This design was run with modified .lib files in place of the original ASAP7 PDK's. Gate delays, capacitances and power were changed (see the excerpt below), so these are not the results of the original ASAP7. The PDK's .lef, .gds and wire RC files are unchanged.

===== config.mk =====
export PLATFORM = asap7
export DESIGN_NAME = fifo_wr_arbiter
export DESIGN_NICKNAME = d
export VERILOG_FILES = /design/src/rtl/fifo_wr_arbiter.sv
export SDC_FILE = /design/constraint.sdc
export NUM_CORES = 1
export LEC_CHECK = 0
export ABC_AREA = 0
export BC_NLDM_LIB_FILES = /design/modified/asap7sc7p5t_AO_RVT_FF_nldm_211120.lib /design/modified/asap7sc7p5t_INVBUF_RVT_FF_nldm_220122.lib /design/modified/asap7sc7p5t_OA_RVT_FF_nldm_211120.lib /design/modified/asap7sc7p5t_SIMPLE_RVT_FF_nldm_211120.lib /design/modified/asap7sc7p5t_SEQ_RVT_FF_nldm_220123.lib
export BUFFER_PORTS_ARGS = -buffer_cell BUFx2_ASAP7_75t_R
export CAP_MARGIN = 20
export CORE_UTILIZATION = 56
export CORNER = BC
export DETAILED_ROUTE_END_ITERATION = 8
export GPL_TIMING_DRIVEN = 0
export PLACE_DENSITY = 0.88
export SLEW_MARGIN = 0
export SYNTH_ARGS = -nofsm -noshare
export SYNTH_HDL_FRONTEND = slang
export SYNTH_SLANG_ARGS = --single-unit

===== constraint.sdc =====
# times in ps, capacitances in fF
create_clock -name CLK -period 270 [get_ports CLK]
set_input_delay 27 -clock CLK [delete_from_list [all_inputs] [get_ports CLK]]
set_output_delay 27 -clock CLK [all_outputs]
set_load 5 [all_outputs]

===== src/rtl/fifo_wr_arbiter.sv =====
// Round-robin write-port arbiter with message locking in front of the async FIFO write side.
// Ports: CLK/RST, per-requester Req_Valid/Req_Data/Req_Last/Req_Ready, FIFO_Full, W_INC/WR_DATA, Grant, Lock_Err, Stall_Cnt.
module fifo_wr_arbiter #(
  parameter int Data_Width   = 8,
  parameter int Num_Req      = 2,
  parameter int Lock_Timeout = 16,
  parameter int Cnt_Width    = 8
) (
  input  logic                          CLK,
  input  logic                          RST,
  input  logic [Num_Req-1:0]            Req_Valid,
  input  logic [Num_Req*Data_Width-1:0] Req_Data,
  input  logic [Num_Req-1:0]            Req_Last,
  output logic [Num_Req-1:0]            Req_Ready,
  input  logic                          FIFO_Full,
  output logic                          W_INC,
  output logic [Data_Width-1:0]         WR_DATA,
  output logic [Num_Req-1:0]            Grant,
  output logic                          Lock_Err,
  output logic [Cnt_Width-1:0]          Stall_Cnt
);

  localparam int PW = $clog2(Num_Req);
  localparam logic [7:0] TMO_MAX = 8'(Lock_Timeout - 1);

  typedef enum logic {
    ARB  = 1'b0,
    LOCK = 1'b1
  } state_e;

  state_e             state_q;
  state_e             state_d;
  logic [PW-1:0]      rr_ptr_q;
  logic [PW-1:0]      rr_ptr_d;
  logic [PW-1:0]      owner_q;
  logic [PW-1:0]      owner_d;
  logic [PW-1:0]      sel;
  logic [PW-1:0]      cur;
  logic               any_vld;
  logic               eligible;
  logic [7:0]         tmo_q;
  logic [7:0]         tmo_d;
  logic [Num_Req-1:0] grant_d;
  logic               lock_err_d;

  // Scan from farthest to nearest so the last hit
  // is the first valid requester after rr_ptr.
  always_comb begin : p_sel
    int          idx;
    logic [PW-1:0] idx_p;
    sel     = '0;
    any_vld = 1'b0;
    idx     = 0;
    idx_p   = '0;
    for (int k = Num_Req; k >= 1; k--) begin
      idx   = (int'(rr_ptr_q) + k) % Num_Req;
      idx_p = PW'(idx);
      if (Req_Valid[idx_p]) begin
        sel     = idx_p;
        any_vld = 1'b1;
      end
    end
  end

  assign cur = (state_q == LOCK) ? owner_q : sel;

  always_comb begin
    state_d    = state_q;
    rr_ptr_d   = rr_ptr_q;
    owner_d    = owner_q;
    tmo_d      = tmo_q;
    grant_d    = Grant;
    lock_err_d = 1'b0;
    eligible   = 1'b0;
    Req_Ready  = '0;
    W_INC      = 1'b0;
    WR_DATA    = Req_Data[int'(cur)*Data_Width +: Data_Width];

    unique case (state_q)
      ARB: begin
        eligible = any_vld;
        if (any_vld && !FIFO_Full) begin
          Req_Ready[sel] = 1'b1;
          W_INC          = 1'b1;
          if (Req_Last[sel]) begin
            rr_ptr_d = sel;
          end else begin
            state_d      = LOCK;
            owner_d      = sel;
            grant_d      = '0;
            grant_d[sel] = 1'b1;
            tmo_d        = '0;
          end
        end
      end
      LOCK: begin
        eligible = Req_Valid[owner_q];
        // Backpressure freezes the lock entirely,
        // so a full FIFO never counts as idle.
        if (!FIFO_Full) begin
          if (Req_Valid[owner_q]) begin
            Req_Ready[owner_q] = 1'b1;
            W_INC              = 1'b1;
            tmo_d              = '0;
            if (Req_Last[owner_q]) begin
              state_d  = ARB;
              rr_ptr_d = owner_q;
              grant_d  = '0;
            end
          end else if (tmo_q == TMO_MAX) begin
            state_d    = ARB;
            rr_ptr_d   = owner_q;
            grant_d    = '0;
            tmo_d      = '0;
            lock_err_d = 1'b1;
          end else begin
            tmo_d = tmo_q + 8'd1;
          end
        end
      end
    endcase

    if (RST) begin
      Req_Ready = '0;
      W_INC     = 1'b0;
    end
  end

  always_ff @(posedge CLK) begin
    if (RST) begin
      state_q   <= ARB;
      rr_ptr_q  <= PW'(Num_Req - 1);
      owner_q   <= '0;
      tmo_q     <= '0;
      Grant     <= '0;
      Lock_Err  <= 1'b0;
      Stall_Cnt <= '0;
    end else begin
      state_q  <= state_d;
      rr_ptr_q <= rr_ptr_d;
      owner_q  <= owner_d;
      tmo_q    <= tmo_d;
      Grant    <= grant_d;
      Lock_Err <= lock_err_d;
      if (FIFO_Full && eligible && (Stall_Cnt != '1)) begin
        Stall_Cnt <= Stall_Cnt + Cnt_Width'(1);
      end
    end
  end

endmodule


===== asap7_excerpts/config.mk =====
# Excerpt of asap7/config.mk
# The design's config.mk overrides what is set with ?=.
export DONT_USE_CELLS          = *x1p*_ASAP7* *xp*_ASAP7*
export DONT_USE_CELLS          += SDF* ICG*
export MIN_ROUTING_LAYER       ?= M2
export MIN_CLK_ROUTING_LAYER   ?= M4
export MAX_ROUTING_LAYER       ?= M7

===== asap7_excerpts/tech.lef =====
# Excerpt of asap7/lef/asap7_tech_1x_201209.lef
LAYER M1
  TYPE ROUTING ;
  DIRECTION VERTICAL ;
  PITCH 0.036 ;
  WIDTH 0.018 ;
END M1
LAYER M2
  TYPE ROUTING ;
  DIRECTION HORIZONTAL ;
  WIDTH 0.018 ;
  PITCH 0.045 0.036 ;
END M2
LAYER M3
  TYPE ROUTING ;
  DIRECTION VERTICAL ;
  PITCH 0.036 ;
  WIDTH 0.018 ;
END M3
LAYER M4
  TYPE ROUTING ;
  DIRECTION HORIZONTAL ;
  PITCH 0.048 ;
  WIDTH 0.024 ;
END M4
LAYER M5
  TYPE ROUTING ;
  DIRECTION VERTICAL ;
  PITCH 0.048 ;
  WIDTH 0.024 ;
END M5
LAYER M6
  TYPE ROUTING ;
  DIRECTION HORIZONTAL ;
  PITCH 0.064 ;
  WIDTH 0.032 ;
END M6
LAYER M7
  TYPE ROUTING ;
  DIRECTION VERTICAL ;
  PITCH 0.064 ;
  WIDTH 0.032 ;
  TYPE ROUTING ;
  DIRECTION VERTICAL ;
END M7
# Excerpt of asap7/lef/asap7sc7p5t_28_R_1x_220121a.lef
SITE asap7sc7p5t
  CLASS CORE ;
  SIZE 0.054 BY 0.270 ;
END asap7sc7p5t

===== asap7_excerpts/setRC.tcl =====
# Excerpt of asap7/setRC.tcl
# Resistance in kohm and capacitance in fF, per um of wire. Final timing uses extracted values instead.
set_layer_rc -layer M2 -resistance 4.62311E-02 -capacitance 1.84542E-01
set_layer_rc -layer M3 -resistance 3.63251E-02 -capacitance 1.53955E-01
set_layer_rc -layer M4 -resistance 2.03083E-02 -capacitance 1.89434E-01
set_layer_rc -layer M5 -resistance 1.93005E-02 -capacitance 1.71593E-01
set_layer_rc -layer M6 -resistance 1.18619E-02 -capacitance 1.76146E-01
set_layer_rc -layer M7 -resistance 1.25311E-02 -capacitance 1.47030E-01
set_wire_rc -signal -resistance 3.23151E-02 -capacitance 1.73323E-01
set_wire_rc -clock -resistance 5.13971E-02 -capacitance 1.44549E-01

===== asap7_excerpts/modified/cells.lib =====
/* Modified .lib (not the original ASAP7 values) */
/* An excerpt, not the whole library; the values are the modified ones that the flow read. Cells:
   for some kinds of gate, the type with the most total area after synthesis of the first run. Some
   cells of the worst setup path after layout of the first run are included. Delay tables are given
   for some arcs of that path, cut to the rows and columns near its slews and loads. Further tables
   are examples, with their first few index points only. All files have the units and conditions of
   the first. Everything else is left out. */
/* /design/modified/asap7sc7p5t_AO_RVT_FF_nldm_211120.lib (modified) */
library (asap7sc7p5t_AO_RVT_FF_nldm_211120) {
  delay_model : table_lookup;
  capacitive_load_unit (1,ff);
  leakage_power_unit : "1pW";
  time_unit : "1ps";
  voltage_unit : "1V";
  nom_voltage : 0.77;
  lu_table_template (delay_template_7x7_x1) {
    variable_1 : input_net_transition;
    variable_2 : total_output_net_capacitance;
  }
  power_lut_template (power_template_7x7_x1) {
    variable_1 : input_transition_time;
    variable_2 : total_output_net_capacitance;
  }
  cell (AO21x1_ASAP7_75t_R) {
    area : 0.08748;
    leakage_power () {
      value : 127.123;
    }
    pin (Y) {
      direction : output;
      function : "(A1 * A2) + (B)";
      timing () {
        related_pin : "A2";
        timing_sense : positive_unate;
        timing_type : combinational;
        cell_fall (delay_template_7x7_x1) {
          index_1 ("10, 20, 40");
          index_2 ("5.76, 11.52, 23.04");
          values ( \
            "18.2999, 27.1372, 44.7019", \
            "20.0559, 28.9069, 46.4716", \
            "22.6508, 31.5481, 49.1062" \
          );
        }
      }
      internal_power () {
        related_pin : "B";
        when : "(!A1 * !A2)";
        rise_power (power_template_7x7_x1) {
          index_1 ("5, 10, 20");
          index_2 ("0.72, 1.44");
          values ( \
            "0.176879, 0.185201", \
            "0.168386, 0.175234", \
            "0.163414, 0.16962" \
          );
        }
      }
    }
    pin (A1) {
      direction : input;
      capacitance : 0.582808;
    }
    pin (A2) {
      direction : input;
      capacitance : 0.596123;
    }
    pin (B) {
      direction : input;
      capacitance : 0.596395;
    }
  }
}
/* /design/modified/asap7sc7p5t_INVBUF_RVT_FF_nldm_220122.lib (modified) */
library (asap7sc7p5t_INVBUF_RVT_FF_nldm_211120) {
  lu_table_template (delay_template_7x7_x1) {
    variable_1 : input_net_transition;
    variable_2 : total_output_net_capacitance;
  }
  cell (BUFx2_ASAP7_75t_R) {
    area : 0.0729;
    leakage_power () {
      value : 152.213;
    }
    pin (Y) {
      direction : output;
      function : "A";
      timing () {
        related_pin : "A";
        timing_sense : positive_unate;
        timing_type : combinational;
        cell_fall (delay_template_7x7_x1) {
          index_1 ("5, 10");
          index_2 ("2.88, 5.76, 11.52");
          values ( \
            "8.73908, 10.8758, 14.7633", \
            "9.65726, 11.7775, 15.6639" \
          );
        }
      }
    }
    pin (A) {
      direction : input;
      capacitance : 0.432782;
    }
  }
  cell (INVx1_ASAP7_75t_R) {
    area : 0.04374;
    leakage_power () {
      value : 37.5086;
    }
    pin (Y) {
      direction : output;
      function : "!A";
      timing () {
        related_pin : "A";
        timing_sense : negative_unate;
        timing_type : combinational;
        cell_rise (delay_template_7x7_x1) {
          index_1 ("5, 10");
          index_2 ("0.72, 1.44, 2.88");
          values ( \
            "2.88291, 3.9791, 6.12562", \
            "3.70332, 4.91255, 7.04939" \
          );
        }
      }
    }
    pin (A) {
      direction : input;
      capacitance : 0.656367;
    }
  }
}
/* /design/modified/asap7sc7p5t_OA_RVT_FF_nldm_211120.lib (modified) */
library (asap7sc7p5t_OA_RVT_FF_nldm_211120) {
  lu_table_template (delay_template_7x7_x1) {
    variable_1 : input_net_transition;
    variable_2 : total_output_net_capacitance;
  }
  cell (OA211x2_ASAP7_75t_R) {
    area : 0.11664;
    leakage_power () {
      value : 139.535;
    }
    pin (Y) {
      direction : output;
      function : "(A1 * B * C) + (A2 * B * C)";
    }
    pin (A1) {
      direction : input;
      capacitance : 0.427521;
    }
    pin (A2) {
      direction : input;
      capacitance : 0.450631;
    }
    pin (B) {
      direction : input;
      capacitance : 0.345243;
    }
    pin (C) {
      direction : input;
      capacitance : 0.353336;
    }
  }
  cell (OA21x2_ASAP7_75t_R) {
    area : 0.10206;
    pin (Y) {
      direction : output;
      function : "(A1 * B) + (A2 * B)";
      timing () {
        related_pin : "A1";
        timing_sense : positive_unate;
        timing_type : combinational;
        cell_fall (delay_template_7x7_x1) {
          index_1 ("20, 40");
          index_2 ("2.88, 5.76, 11.52");
          values ( \
            "15.682, 18.5044, 23.4623", \
            "18.136, 21.0474, 26.1211" \
          );
        }
      }
    }
    pin (A1) {
      direction : input;
      capacitance : 0.488502;
    }
    pin (A2) {
      direction : input;
      capacitance : 0.512307;
    }
    pin (B) {
      direction : input;
      capacitance : 0.502694;
    }
  }
}
/* /design/modified/asap7sc7p5t_SIMPLE_RVT_FF_nldm_211120.lib (modified) */
library (asap7sc7p5t_SIMPLE_RVT_FF_nldm_250407) {
  lu_table_template (delay_template_7x7) {
    variable_1 : input_net_transition;
    variable_2 : total_output_net_capacitance;
  }
  power_lut_template (power_template_7x7) {
    variable_1 : input_transition_time;
    variable_2 : total_output_net_capacitance;
  }
  cell (AND2x2_ASAP7_75t_R) {
    area : 0.08748;
    cell_leakage_power : 212.024;
    leakage_power () {
      value : 212.024;
    }
    pin (Y) {
      direction : output;
      function : "(A * B)";
      timing () {
        related_pin : "B";
        timing_sense : positive_unate;
        timing_type : combinational;
        cell_fall (delay_template_7x7) {
          index_1 ("20, 40");
          index_2 ("1.44, 2.88");
          values ( \
            "14.828, 16.5882", \
            "18.6279, 20.4994" \
          );
        }
      }
      internal_power () {
        related_pin : "B";
        rise_power (power_template_7x7) {
          index_1 ("5, 10");
          index_2 ("1.44, 2.88, 5.76");
          values ( \
            "0.513952, 0.531115, 0.547634", \
            "0.50618, 0.521182, 0.539373" \
          );
        }
      }
    }
    pin (A) {
      direction : input;
      capacitance : 0.486353;
    }
    pin (B) {
      direction : input;
      capacitance : 0.496229;
    }
  }
  cell (NAND2x1_ASAP7_75t_R) {
    area : 0.08748;
    cell_leakage_power : 143.855;
    leakage_power () {
      value : 143.855;
    }
    pin (Y) {
      direction : output;
      function : "(!A) + (!B)";
      timing () {
        related_pin : "A";
        timing_sense : negative_unate;
        timing_type : combinational;
        cell_rise (delay_template_7x7) {
          index_1 ("5, 10, 20");
          index_2 ("0.72, 1.44, 2.88");
          values ( \
            "8.14269, 10.2451, 14.3318", \
            "9.86368, 11.9786, 16.0931", \
            "12.909, 15.4254, 19.7022" \
          );
        }
      }
    }
    pin (A) {
      direction : input;
      capacitance : 1.14372;
    }
    pin (B) {
      direction : input;
      capacitance : 1.14538;
    }
  }
  cell (NOR2x1_ASAP7_75t_R) {
    area : 0.08748;
    cell_leakage_power : 102.755;
    leakage_power () {
      value : 102.755;
    }
    pin (Y) {
      direction : output;
      function : "(!A * !B)";
      timing () {
        related_pin : "A";
        timing_sense : negative_unate;
        timing_type : combinational;
        cell_rise (delay_template_7x7) {
          index_1 ("5, 10, 20");
          index_2 ("0.72, 1.44, 2.88");
          values ( \
            "5.28561, 6.75721, 9.63547", \
            "6.23502, 7.75359, 10.6463", \
            "7.45817, 9.26872, 12.4829" \
          );
        }
      }
    }
    pin (A) {
      direction : input;
      capacitance : 1.14391;
    }
    pin (B) {
      direction : input;
      capacitance : 1.1594;
    }
  }
  cell (OR4x1_ASAP7_75t_R) {
    area : 0.10206;
    cell_leakage_power : 153.653;
    leakage_power () {
      value : 153.653;
    }
    pin (Y) {
      direction : output;
      function : "(A) + (B) + (C) + (D)";
      timing () {
        related_pin : "A";
        timing_sense : positive_unate;
        timing_type : combinational;
        cell_rise (delay_template_7x7) {
          index_1 ("5, 10, 20");
          index_2 ("0.72, 1.44");
          values ( \
            "8.15597, 9.83996", \
            "9.32132, 11.0073", \
            "10.9277, 12.6473" \
          );
        }
      }
    }
    pin (A) {
      direction : input;
      capacitance : 0.551821;
    }
    pin (B) {
      direction : input;
      capacitance : 0.515462;
    }
    pin (C) {
      direction : input;
      capacitance : 0.514361;
    }
    pin (D) {
      direction : input;
      capacitance : 0.529572;
    }
  }
  cell (XNOR2x2_ASAP7_75t_R) {
    area : 0.16038;
    cell_leakage_power : 254.702;
    leakage_power () {
      value : 254.702;
    }
    pin (Y) {
      direction : output;
      function : "(A * B) + (!A * !B)";
      timing () {
        related_pin : "A";
        timing_sense : non_unate;
        timing_type : combinational;
        cell_rise (delay_template_7x7) {
          index_1 ("5, 10");
          index_2 ("1.44, 2.88, 5.76");
          values ( \
            "12.4412, 13.8016, 16.2441", \
            "13.1344, 14.4981, 16.9381" \
          );
        }
      }
    }
    pin (A) {
      direction : input;
      capacitance : 0.995661;
    }
    pin (B) {
      direction : input;
      capacitance : 0.933193;
    }
  }
}
/* /design/modified/asap7sc7p5t_SEQ_RVT_FF_nldm_220123.lib (modified) */
library (asap7sc7p5t_SEQ_RVT_FF_nldm_220123) {
  lu_table_template (delay_template_7x7) {
    variable_1 : input_net_transition;
    variable_2 : total_output_net_capacitance;
  }
  power_lut_template (passive_power_template_7x1) {
    variable_1 : input_transition_time;
  }
  cell (DFFHQNx1_ASAP7_75t_R) {
    area : 0.2916;
    leakage_power () {
      value : 281.805;
    }
    pin (QN) {
      direction : output;
      function : "IQN";
      timing () {
        related_pin : "CLK";
        timing_sense : non_unate;
        timing_type : rising_edge;
        cell_fall (delay_template_7x7) {
          index_1 ("10, 20, 40");
          index_2 ("2.88, 5.76");
          values ( \
            "31.0284, 37.4069", \
            "32.9795, 39.3601", \
            "35.8019, 42.1823" \
          );
        }
      }
    }
    pin (CLK) {
      direction : input;
      capacitance : 0.51157;
      internal_power () {
        when : "(!D * !QN)";
        fall_power (passive_power_template_7x1) {
          index_1 ("5, 10, 20");
          values ( \
            "0.554753, 0.550275, 0.54629" \
          );
        }
      }
    }
    pin (D) {
      direction : input;
      capacitance : 0.608923;
    }
    ff (IQN,IQNN) {
      clocked_on : "CLK";
      next_state : "!D";
    }
  }
}

The following results are with the modified .lib, not the original.
=== Use of the excerpt's cells after synthesis of the first run ===
{| class="wikitable"
|+ Cells by type
! cell !! count !! area (um2)
|-
| DFFHQNx1 || 22 || 6.415
|-
| AO21x1 || 17 || 1.487
|-
| AND2x2 || 15 || 1.312
|-
| INVx1 || 25 || 1.094
|-
| OA211x2 || 9 || 1.050
|-
| OA21x2 || 8 || 0.816
|-
| OR4x1 || 8 || 0.816
|-
| NOR2x1 || 7 || 0.612
|-
| BUFx2 || 7 || 0.510
|-
| NAND2x1 || 5 || 0.437
|-
| XNOR2x2 || 1 || 0.160
|-
| types not in the excerpt (23) || 62 || 7.596
|-
| total || 186 || 22.307
|}

=== Cell delays on the worst setup path of the routed design of the first run ===
With extracted wires. A load is pins plus wire; the timer also models wire resistance, so a delay can differ from the table's value at that load.

* Path type: reg2out
* Clock arrival at the launching flip-flop: 19.2 ps

{| class="wikitable"
|+ Arc by arc
! cell !! pins !! edge in and out !! wire delay to the input (ps) !! input slew (ps) !! load (fF) !! cell delay (ps)
|-
| DFFHQNx1 || CLK to QN || rise to fall || 0.0 || 16.3 || 4.49 || 35.5
|-
| OA21x2 || A1 to Y || fall to fall || 0.6 || 24.8 || 3.97 || 17.2
|-
| AO21x1 || A2 to Y || fall to fall || 0.3 || 10.5 || 5.78 || 17.7
|-
| AND2x2 || B to Y || fall to fall || 1.1 || 22.4 || 0.81 || 14.5
|-
| AO21x1 || B to Y || fall to fall || 0.1 || 4.7 || 0.64 || 9.7
|-
| BUFx2 || A to Y || fall to fall || 0.1 || 4.7 || 5.29 || 10.1
|}

* Arrival time: 126.7 ps
* Required time: 243.0 ps
* Slack: 116.3 ps

The following results are with the modified .lib, not the original.
==> results of run 1 <==
[how the worst min path moves through the flow]
stage / cells after the start / end
detailed placement: 1 / Stall_Cnt[7]
global placement: 1 / Stall_Cnt[7]
finish: 2 / Grant[0]
global route: 2 / Grant[0]
floorplan: 1 / Stall_Cnt[7]
CTS: 2 / Grant[0]
[registers in the layout, summed over array words and instances (netlist names)]
register and count:
Stall_Cnt 8, owner_q 1, state_q 1, Lock_Err 1
tmo_q 8, Grant 2, rr_ptr_q 1
[layer usage]
metal  wire length (um)  track usage  vias to the layer above
M7                    0            0                        -
M6                    0            0                        0
M4                   28       0.0220                       36
M2                  156        0.163                      888
M1                    -            -                      721
M3                  187        0.150                       86
M5                   32       0.0327                        0
[kinds of logic after synthesis]
group / synth area share
AND/OR/NAND/NOR: 0.305
AO/OA/AOI/OAI: 0.276
buffers and inverters: 0.124
flip-flops: 0.288
XOR/XNOR: 0.00719
[through the flow]
step	power (mW)	hold slack, ps	instance area [um^2]
floorplan	0.185	24.7	22.3
global placement	0.210	25.7	26.6
detailed placement	0.210	26.9	26.6
CTS	0.339	8.88	27.2
global route	0.347	8.39	27.2
finish	0.339	9.06	27.2
[cell type report]
cell class                      instances  share of cell area
Multi-Input combinational cell        121               0.482
Sequential cell                        22               0.236
Timing Repair Buffer                   40               0.107
Buffer                                 17              0.0595
Tap cell                               46              0.0493
Inverter                               26              0.0423
Clock buffer                            4              0.0241
[cells in the final DEF, fill, tap and decap left out, types with 5 or more instances in the layout]
cell and count:
NAND2x1 5, AND3x1 10, AND2x2 15, OR4x1 8
AO21x1 17, OA21x2 8, OA211x2 9, INVx1 25
NOR2x1 7, OAI21x1 9, DFFHQNx1 22, OR3x1 7
BUFx2 50
[power by group]
part	leakage [nW]	switching [mW]	total, mW	internal, mW
Combinational	23.8	0.0505	0.106	0.0556
Clock	1.03	0.0400	0.132	0.0921
Sequential	6.70	0.00305	0.101	0.0977
Total	31.6	0.0936	0.339	0.245
==> flow_metrics.env, run 1 <==
export IMPL_status="complete, no violations"
export IMPL_multi_input_area_um2=13.1
export IMPL_ant_nets=0
export IMPL_die_y_um=8.31
export IMPL_syn_inst=186
export IMPL_wire_per_inst_um=1.46
export IMPL_power_density_nw_per_um2=12500
export IMPL_route_vias_total=1731
export IMPL_fin_ws_ps=116
export IMPL_r2r_slack_ps=136
export IMPL_rsz0062_at_grt="false"
export IMPL_p_leak_nw=31.6
export IMPL_hp_start="RST"
export IMPL_worstSetupEndpoint="WR_DATA[6]"
export IMPL_reg2reg_depth=5
export IMPL_drive_above_1_share=0.474
export IMPL_hold_viol=0
export IMPL_fmax_ghz=6.51
export IMPL_grt_ovfl_total=0
export IMPL_synth_top_flop_cell="DFFHQNx1"
export IMPL_crit_required_ps=243
export IMPL_seq_area_um2=6.42
export IMPL_ys_warn_count=1
export IMPL_cts_resized=0
export IMPL_rows=23
export IMPL_n_fill_cell=205
export IMPL_drt_drc_violations_left=0
export IMPL_root_buffer="BUFx2"
export IMPL_drv_cap=0
export IMPL_drv_slew=0
export IMPL_synthDistinctLibCells=34
export IMPL_die_w_um=8.31
export IMPL_cp_arrival_ps=127
export IMPL_placed_cells=272
export IMPL_synth_top_cell_area_share=0.288
export IMPL_synth_most_common_cell="INVx1"
export IMPL_cts_made_buffers=3
export IMPL_post_route_util=0.700
export IMPL_htreeDepth=1
export IMPL_first_iter_violations=61
export IMPL_synth_area_leaders="DFFHQNx1 29%, AO21x1 6.7%, AND2x2 5.9%, INVx1 4.9%, OA211x2 4.7%"
export IMPL_fin_nets=254
export IMPL_fin_tns_setup_ps=0
export IMPL_dieArea_um2=69.1
export IMPL_start_util=0.573
export IMPL_grt_max_degree=14
export IMPL_syn_num_nets=209
export IMPL_worst_slew_pin_slew_ps=35.1
export IMPL_area_delta_synth_final_pct=22.0
export IMPL_worstHoldPathType="primary input to flop"
export IMPL_wl_um=404
export IMPL_postSynthAreaPerCell_um2=0.120
export IMPL_cp_depth=5
export IMPL_end_kind="output port"
export IMPL_crit_start="rr_ptr_q"
export IMPL_max_stage_delay_ps=36
export IMPL_clock_path_buffers=2
export IMPL_max_slew_margin=0.890
export IMPL_core_um2=38.9
export IMPL_grt_pass1_vias=1646
export IMPL_hold_buffers=0
export IMPL_clk_latency_ps=20
export IMPL_drt_pass1_iter_count=2
export IMPL_setup_viol_count_final=0
export IMPL_routed_via_density=6.27
export IMPL_dp_hpwl_um=329
export IMPL_crit_chain="OA21x2 > AO21x1 > AND2x2 > AO21x1 > BUFx2"
export IMPL_synth_yosys_seq_area_share=0.288
export IMPL_critPathTopFamily="compound AO/OA/AOI/OAI gates"
export IMPL_yosys_area_top_type="DFFHQNx1"
export IMPL_crit_top_cell="AO21x1"
export IMPL_post_cts_setup_buffers=0
export IMPL_grt_first_pass_wirelength_um=686
export IMPL_grt_total_usage=0.0754
export IMPL_r2r_start="tmo_q[5]"
export IMPL_io_pins=45
export IMPL_cp_buffers_inverters=1
export IMPL_placement_io_buffers=40
export IMPL_final_cell_count_no_fill=276
export IMPL_post_place_ws_ps=129
export IMPL_crit_type="flop to output port"
export IMPL_synth_seq_cells=22
export IMPL_cts_tree="done"
export IMPL_yosys_top_cells_count="25 x INVx1, 22 x DFFHQNx1, 17 x AO21x1"
export IMPL_finClkSkew_ps=1.90
export IMPL_path_clk_slew_ps=17
export IMPL_insertedDiodeCount=0
export IMPL_place_gp_congestion=0.501
export IMPL_min_period_ps=154
export IMPL_cp_slowest_cell="DFFHQNx1"
export IMPL_min_period_over_period=0.569
export IMPL_peakVddDrop_v=0.00625
export IMPL_r2r_end="rr_ptr_q"
export IMPL_synth_area_um2=22.3
export IMPL_cp_start_kind="flop"
export IMPL_crit_fanout=9
export IMPL_synth_async_sr_flop_share=0
export IMPL_cts_sinks=22
Note: power is estimated with default switching activity, not from simulation.
==> run 2, diff against run 1 <==
- CORE_UTILIZATION: 56 -> 54
- PLACE_DENSITY: 0.88 -> 0.86
- clock period: 270 -> 150 ps (I/O delays scaled with it)
The following results are with the modified .lib, not the original.
==> run 2 against run 1 <==
  * Wire length is 3.5% higher
  * Clock power grew 80%
  * Clock skew grew 0.45 ps
  * Global-route usage increased by 0.21 points
  * Total power up 80%
  * Critical path depth did not move
  * Critical endpoint is now WR_DATA[2]
  * Via count down 0.23%
  * Utilization is 1.0 points lower
  * Die area up 2.8%
  * Count of clock-buffer cells in the layout unchanged
  * Highest routed layer unchanged
==> flow_metrics.env, run 2 (synthesis gave the netlist of run 1 again) <==
export IMPL_first_iter_violations=27
export IMPL_p_leak_nw=31.6
export IMPL_crit_required_ps=135
export IMPL_fin_total_pwr_uw=612
export IMPL_max_slew_margin=0.885
export IMPL_placement_io_buffers=40
export IMPL_rows=23
export IMPL_start_util=0.564
export IMPL_cp_slowest_cell="DFFHQNx1"
export IMPL_drv_slew=0
export IMPL_wire_per_inst_um=1.51
export IMPL_clk_latency_ps=20
export IMPL_drt_pass1_iter_count=4
export IMPL_crit_fanout=9
export IMPL_insertedDiodeCount=0
export IMPL_path_clk_slew_ps=17
export IMPL_io_pins=45
export IMPL_drv_cap=0
export IMPL_core_um2=39.6
export IMPL_post_cts_setup_buffers=0
export IMPL_cts_sinks=22
export IMPL_cts_tree="done"
export IMPL_wl_um=418
export IMPL_dp_hpwl_um=335
export IMPL_stdcell_area_um2=27.3
export IMPL_hold_viol=0
export IMPL_route_vias_total=1727
export IMPL_die_w_um=8.43
export IMPL_rsz0062_at_grt="false"
export IMPL_max_stage_delay_ps=35
export IMPL_crit_type="flop to output port"
export IMPL_die_y_um=8.43
export IMPL_hold_ws_ps=2.97
export IMPL_ant_nets=0
export IMPL_worst_slew_pin_slew_ps=36.8
export IMPL_placed_cells=272
export IMPL_fmax_ghz=7.16
export IMPL_cp_arrival_ps=125
export IMPL_clock_path_buffers=2
export IMPL_dieArea_um2=71.0
export IMPL_final_common_cell="BUFx2"
export IMPL_cp_buffers_inverters=1
export IMPL_grt_ovfl_total=0
export IMPL_fin_ws_ps=10.3
export IMPL_fin_tns_setup_ps=0
export IMPL_placed_cell_area_um2=26.6
export IMPL_peakVddDrop_v=0.0108
export IMPL_n_fill_cell=214
export IMPL_reg_top3="Stall_Cnt (8), tmo_q (8), Grant (2)"
export IMPL_area_delta_synth_final_pct=22.4
export IMPL_final_cell_mix="51 x BUFx2, 25 x INVx1, 22 x DFFHQNx1"
export IMPL_drive_above_1_share=0.476
export IMPL_end_kind="output port"
export IMPL_crit_top_cell="AO21x1"
export IMPL_final_cell_count_no_fill=277
export IMPL_grt_total_usage=0.0776
export IMPL_place_gp_congestion=0.555
export IMPL_crit_chain="OA21x2 > AO21x1 > AND2x2 > AO21x1 > BUFx2"
export IMPL_finClkSkew_ps=2.35
export IMPL_grt_max_degree=14
export IMPL_cp_start_kind="flop"
export IMPL_routed_via_density=6.23
export IMPL_power_density_nw_per_um2=22400
export IMPL_min_period_over_period=0.931
export IMPL_status="complete, no violations"
export IMPL_post_route_util=0.690
export IMPL_critPathTopFamily="compound AO/OA/AOI/OAI gates"
export IMPL_grt_pass1_vias=1594
export IMPL_grt_first_pass_wirelength_um=701
export IMPL_worstHoldPathType="primary input to flop"
export IMPL_min_period_ps=140
export IMPL_root_buffer="BUFx2"
export IMPL_post_place_ws_ps=17.1
export IMPL_drt_drc_violations_left=0
export IMPL_cts_made_buffers=3
export IMPL_setup_viol_count_final=0
export IMPL_fin_nets=255
export IMPL_htreeDepth=1
-- run 2: cell types whose count changed in the layout (fill, tap and decap cells not counted) --
cell,change
BUFx2,+1
-- run 2: final timing paths --
kind	depth (start not counted)	to	slack, ps	start
setup / recovery	5	WR_DATA[2]	10	rr_ptr_q
hold / removal	3	Stall_Cnt[7]	3	RST
setup reg to reg	5	rr_ptr_q	18	tmo_q[5]
hold reg to reg	1	Stall_Cnt[7]	26	Stall_Cnt[7]
-- run 2: layout make-up --
type                    instances  area [um^2]  share of cell area
flip-flops and latches         22         6.42               0.235
inverters                      26         1.15              0.0422
clock buffers                   4        0.656              0.0240
multi-input cells             121         13.1               0.481
repair buffers                 41         2.99               0.110
plain buffers                  17         1.62              0.0593
well taps                      46         1.34              0.0491
-- run 2: power by group --
group | internal (mW) | switching, mW | leakage, nW
Clock | 0.166 | 0.0716 | 1.03
Sequential | 0.176 | 0.00559 | 6.70
Combinational | 0.101 | 0.0919 | 23.9
-- run 2: repair_timing --
action / CTS / global route
gates resized for setup: 0 / 0
endpoints found under the hold margin: 2 / 0
hold buffers: 1 / 0
-- run 2: per-layer routing --
metal	share of wire	up-vias	GRT usage	wire length [um]
M1	-	723	-	-
M2	0.39	897	0.170	164
M3	0.44	97	0.142	183
M4	0.14	10	0.0414	57
M5	0.031	0	0.0290	13
M6	0	0	0	0
M7	0	-	0	0
-- run 2: worst reg2reg max path, delay by kind of cell, from the launching register on --
family             cells  stage delay [ps]
AOI/OAI and AO/OA      2               29
and+or+nand+nor        3               67
DFF                    1               36
==> run 3, diff against run 2 <==
- CORE_UTILIZATION: 54 -> 30
- PLACE_DENSITY: 0.86 -> 0.56
The following results are with the modified .lib, not the original.
==> run 3 against run 2 <==
  * Sequential cell count unchanged
  * Critical path type unchanged
  * Highest routed layer unchanged
  * Wire length increased by 4.5%
  * Maximum frequency increased by 0.45%
==> flow_metrics.env, run 3 (synthesis gave the netlist of run 1 again) <==
export IMPL_fmax_ghz=7.19
export IMPL_clk_latency_ps=20
export IMPL_seq_area_um2=6.42
export IMPL_final_cell_mix="51 x BUFx2, 25 x INVx1, 22 x DFFHQNx1"
export IMPL_placed_cell_area_um2=27.0
export IMPL_crit_type="flop to output port"
export IMPL_clock_path_buffers=2
export IMPL_area_delta_synth_final_pct=23.5
export IMPL_grt_busiest_layer="M2"
export IMPL_routed_via_density=5.86
export IMPL_max_slew_margin=0.886
export IMPL_cp_arrival_ps=124
export IMPL_final_cell_count_no_fill=293
export IMPL_finClkSkew_ps=1.77
export IMPL_stdcell_area_um2=27.6
export IMPL_reg_top3="Stall_Cnt (8), tmo_q (8), Grant (2)"
export IMPL_fin_nets=255
export IMPL_path_clk_slew_ps=17
export IMPL_r2r_slack_ps=17
export IMPL_worstSetupEndpoint="WR_DATA[5]"
export IMPL_p_int_uw=380
export IMPL_clkPwrFrac=0.316
export IMPL_grt_max_degree=13
export IMPL_cts_made_buffers=3
export IMPL_grt_first_pass_wirelength_um=714
export IMPL_end_kind="output port"
export IMPL_grt_m4_usage=0.0308
export IMPL_hold_viol=0
export IMPL_fin_ws_ps=10.9
export IMPL_min_period_over_period=0.927
export IMPL_crit_fanout=9
export IMPL_p_leak_nw=31.2
export IMPL_cts_sinks=22
export IMPL_power_frac_seq=0.332
export IMPL_placement_io_buffers=40
export IMPL_crit_start="rr_ptr_q"
export IMPL_max_stage_delay_ps=35
export IMPL_pwr_share_comb=0.352
export IMPL_cp_start_kind="flop"
export IMPL_place_gp_congestion=0.554
export IMPL_post_route_util=0.383
export IMPL_drv_cap=0
export IMPL_route_vias_total=1717
export IMPL_crit_top_cell="AO21x1"
export IMPL_drt_drc_violations_left=0
export IMPL_drive_above_1_share=0.476
export IMPL_n_fill_cell=379
export IMPL_rsz0062_at_grt="false"
export IMPL_ant_nets=0
export IMPL_placed_cells=288
export IMPL_dp_hpwl_um=348
export IMPL_fin_tns_setup_ps=0
export IMPL_setup_viol_count_final=0
export IMPL_drv_slew=0
export IMPL_hold_ws_ps=3.87
export IMPL_final_common_cell="BUFx2"
export IMPL_cp_slowest_cell="DFFHQNx1"
export IMPL_htreeDepth=1
export IMPL_netSwitchingFraction=0.305
export IMPL_power_density_nw_per_um2=19800
export IMPL_die_y_um=10.6
export IMPL_grtUsagem3=0.0826
export IMPL_root_buffer="BUFx2"
export IMPL_wl_um=437
export IMPL_p_switching_uw=166
export IMPL_worst_slew_pin_slew_ps=36.5
export IMPL_grt_pass1_vias=1626
export IMPL_peakVddDrop_v=0.00407
export IMPL_rows=31
export IMPL_fin_total_pwr_uw=546
export IMPL_post_place_ws_ps=17.6
export IMPL_first_iter_violations=47
export IMPL_wire_per_inst_um=1.49
export IMPL_start_util=0.310
export IMPL_m2_usage=0.110
export IMPL_crit_chain="OA21x2 > AO21x1 > AND2x2 > AO21x1 > BUFx2"
export IMPL_reg2reg_depth=5
export IMPL_crit_required_ps=135
export IMPL_multi_input_area_um2=13.1
export IMPL_grt_total_usage=0.0489
export IMPL_drt_pass1_iter_count=2
export IMPL_worstHoldPathType="primary input to flop"
export IMPL_insertedDiodeCount=0
export IMPL_core_um2=71.9
export IMPL_min_period_ps=139
export IMPL_status="complete, no violations"
export IMPL_r2r_start="tmo_q[5]"
export IMPL_cts_tree="done"
export IMPL_grt_ovfl_total=0
export IMPL_die_w_um=10.6
export IMPL_r2r_end="rr_ptr_q"
export IMPL_dieArea_um2=113
export IMPL_io_pins=45
-- run 3: power by group through the flow --
stage               logic, mW  clock network, mW  registers, mW
floorplan               0.146                  0          0.187
global placement        0.192                  0          0.187
detailed placement      0.192                  0          0.187
CTS                     0.194              0.175          0.181
global route            0.201              0.180          0.182
finish                  0.193              0.173          0.181
-- run 3: layout make-up --
cell class              count  share of cell area
multi-input cells         121               0.476
repair buffers             41               0.108
well taps                  62              0.0656
clock buffers               4              0.0164
flip-flops and latches     22               0.233
plain buffers              17              0.0587
inverters                  26              0.0418
-- run 3: metal layers --
layer | share of wire | wire [um]
M4 | 0.13 | 56
M3 | 0.41 | 177
M6 | 0 | 0
M2 | 0.43 | 190
M5 | 0.030 | 13
M7 | 0 | 0
-- run 3: what timing repair did --
action                    4_1_cts  5_1_grt
hold endpoints to repair        2        0
hold buffers                    1        0
setup buffers                   0        0
resized for setup               0        0
-- run 3: how the worst min path moves through the flow --
stage	from	endpoint	slack, ps	cells after the start
2_1_floorplan	RST	Grant[0]	18	2
3_3_place_gp	RST	Stall_Cnt[7]	19	2
3_5_place_dp	RST	Stall_Cnt[7]	19	2
4_1_cts	RST	Grant[0]	4	3
5_1_grt	RST	Stall_Cnt[7]	4	3
6_report	RST	Stall_Cnt[7]	4	3
-- run 3: worst max-delay path: cells and delay by family, from the launching register on --
family	cells	cell delay (ps)
and+or+nand+nor	1	14
DFF	1	35
buffers and inverters	1	10
AOI/OAI and AO/OA	3	44
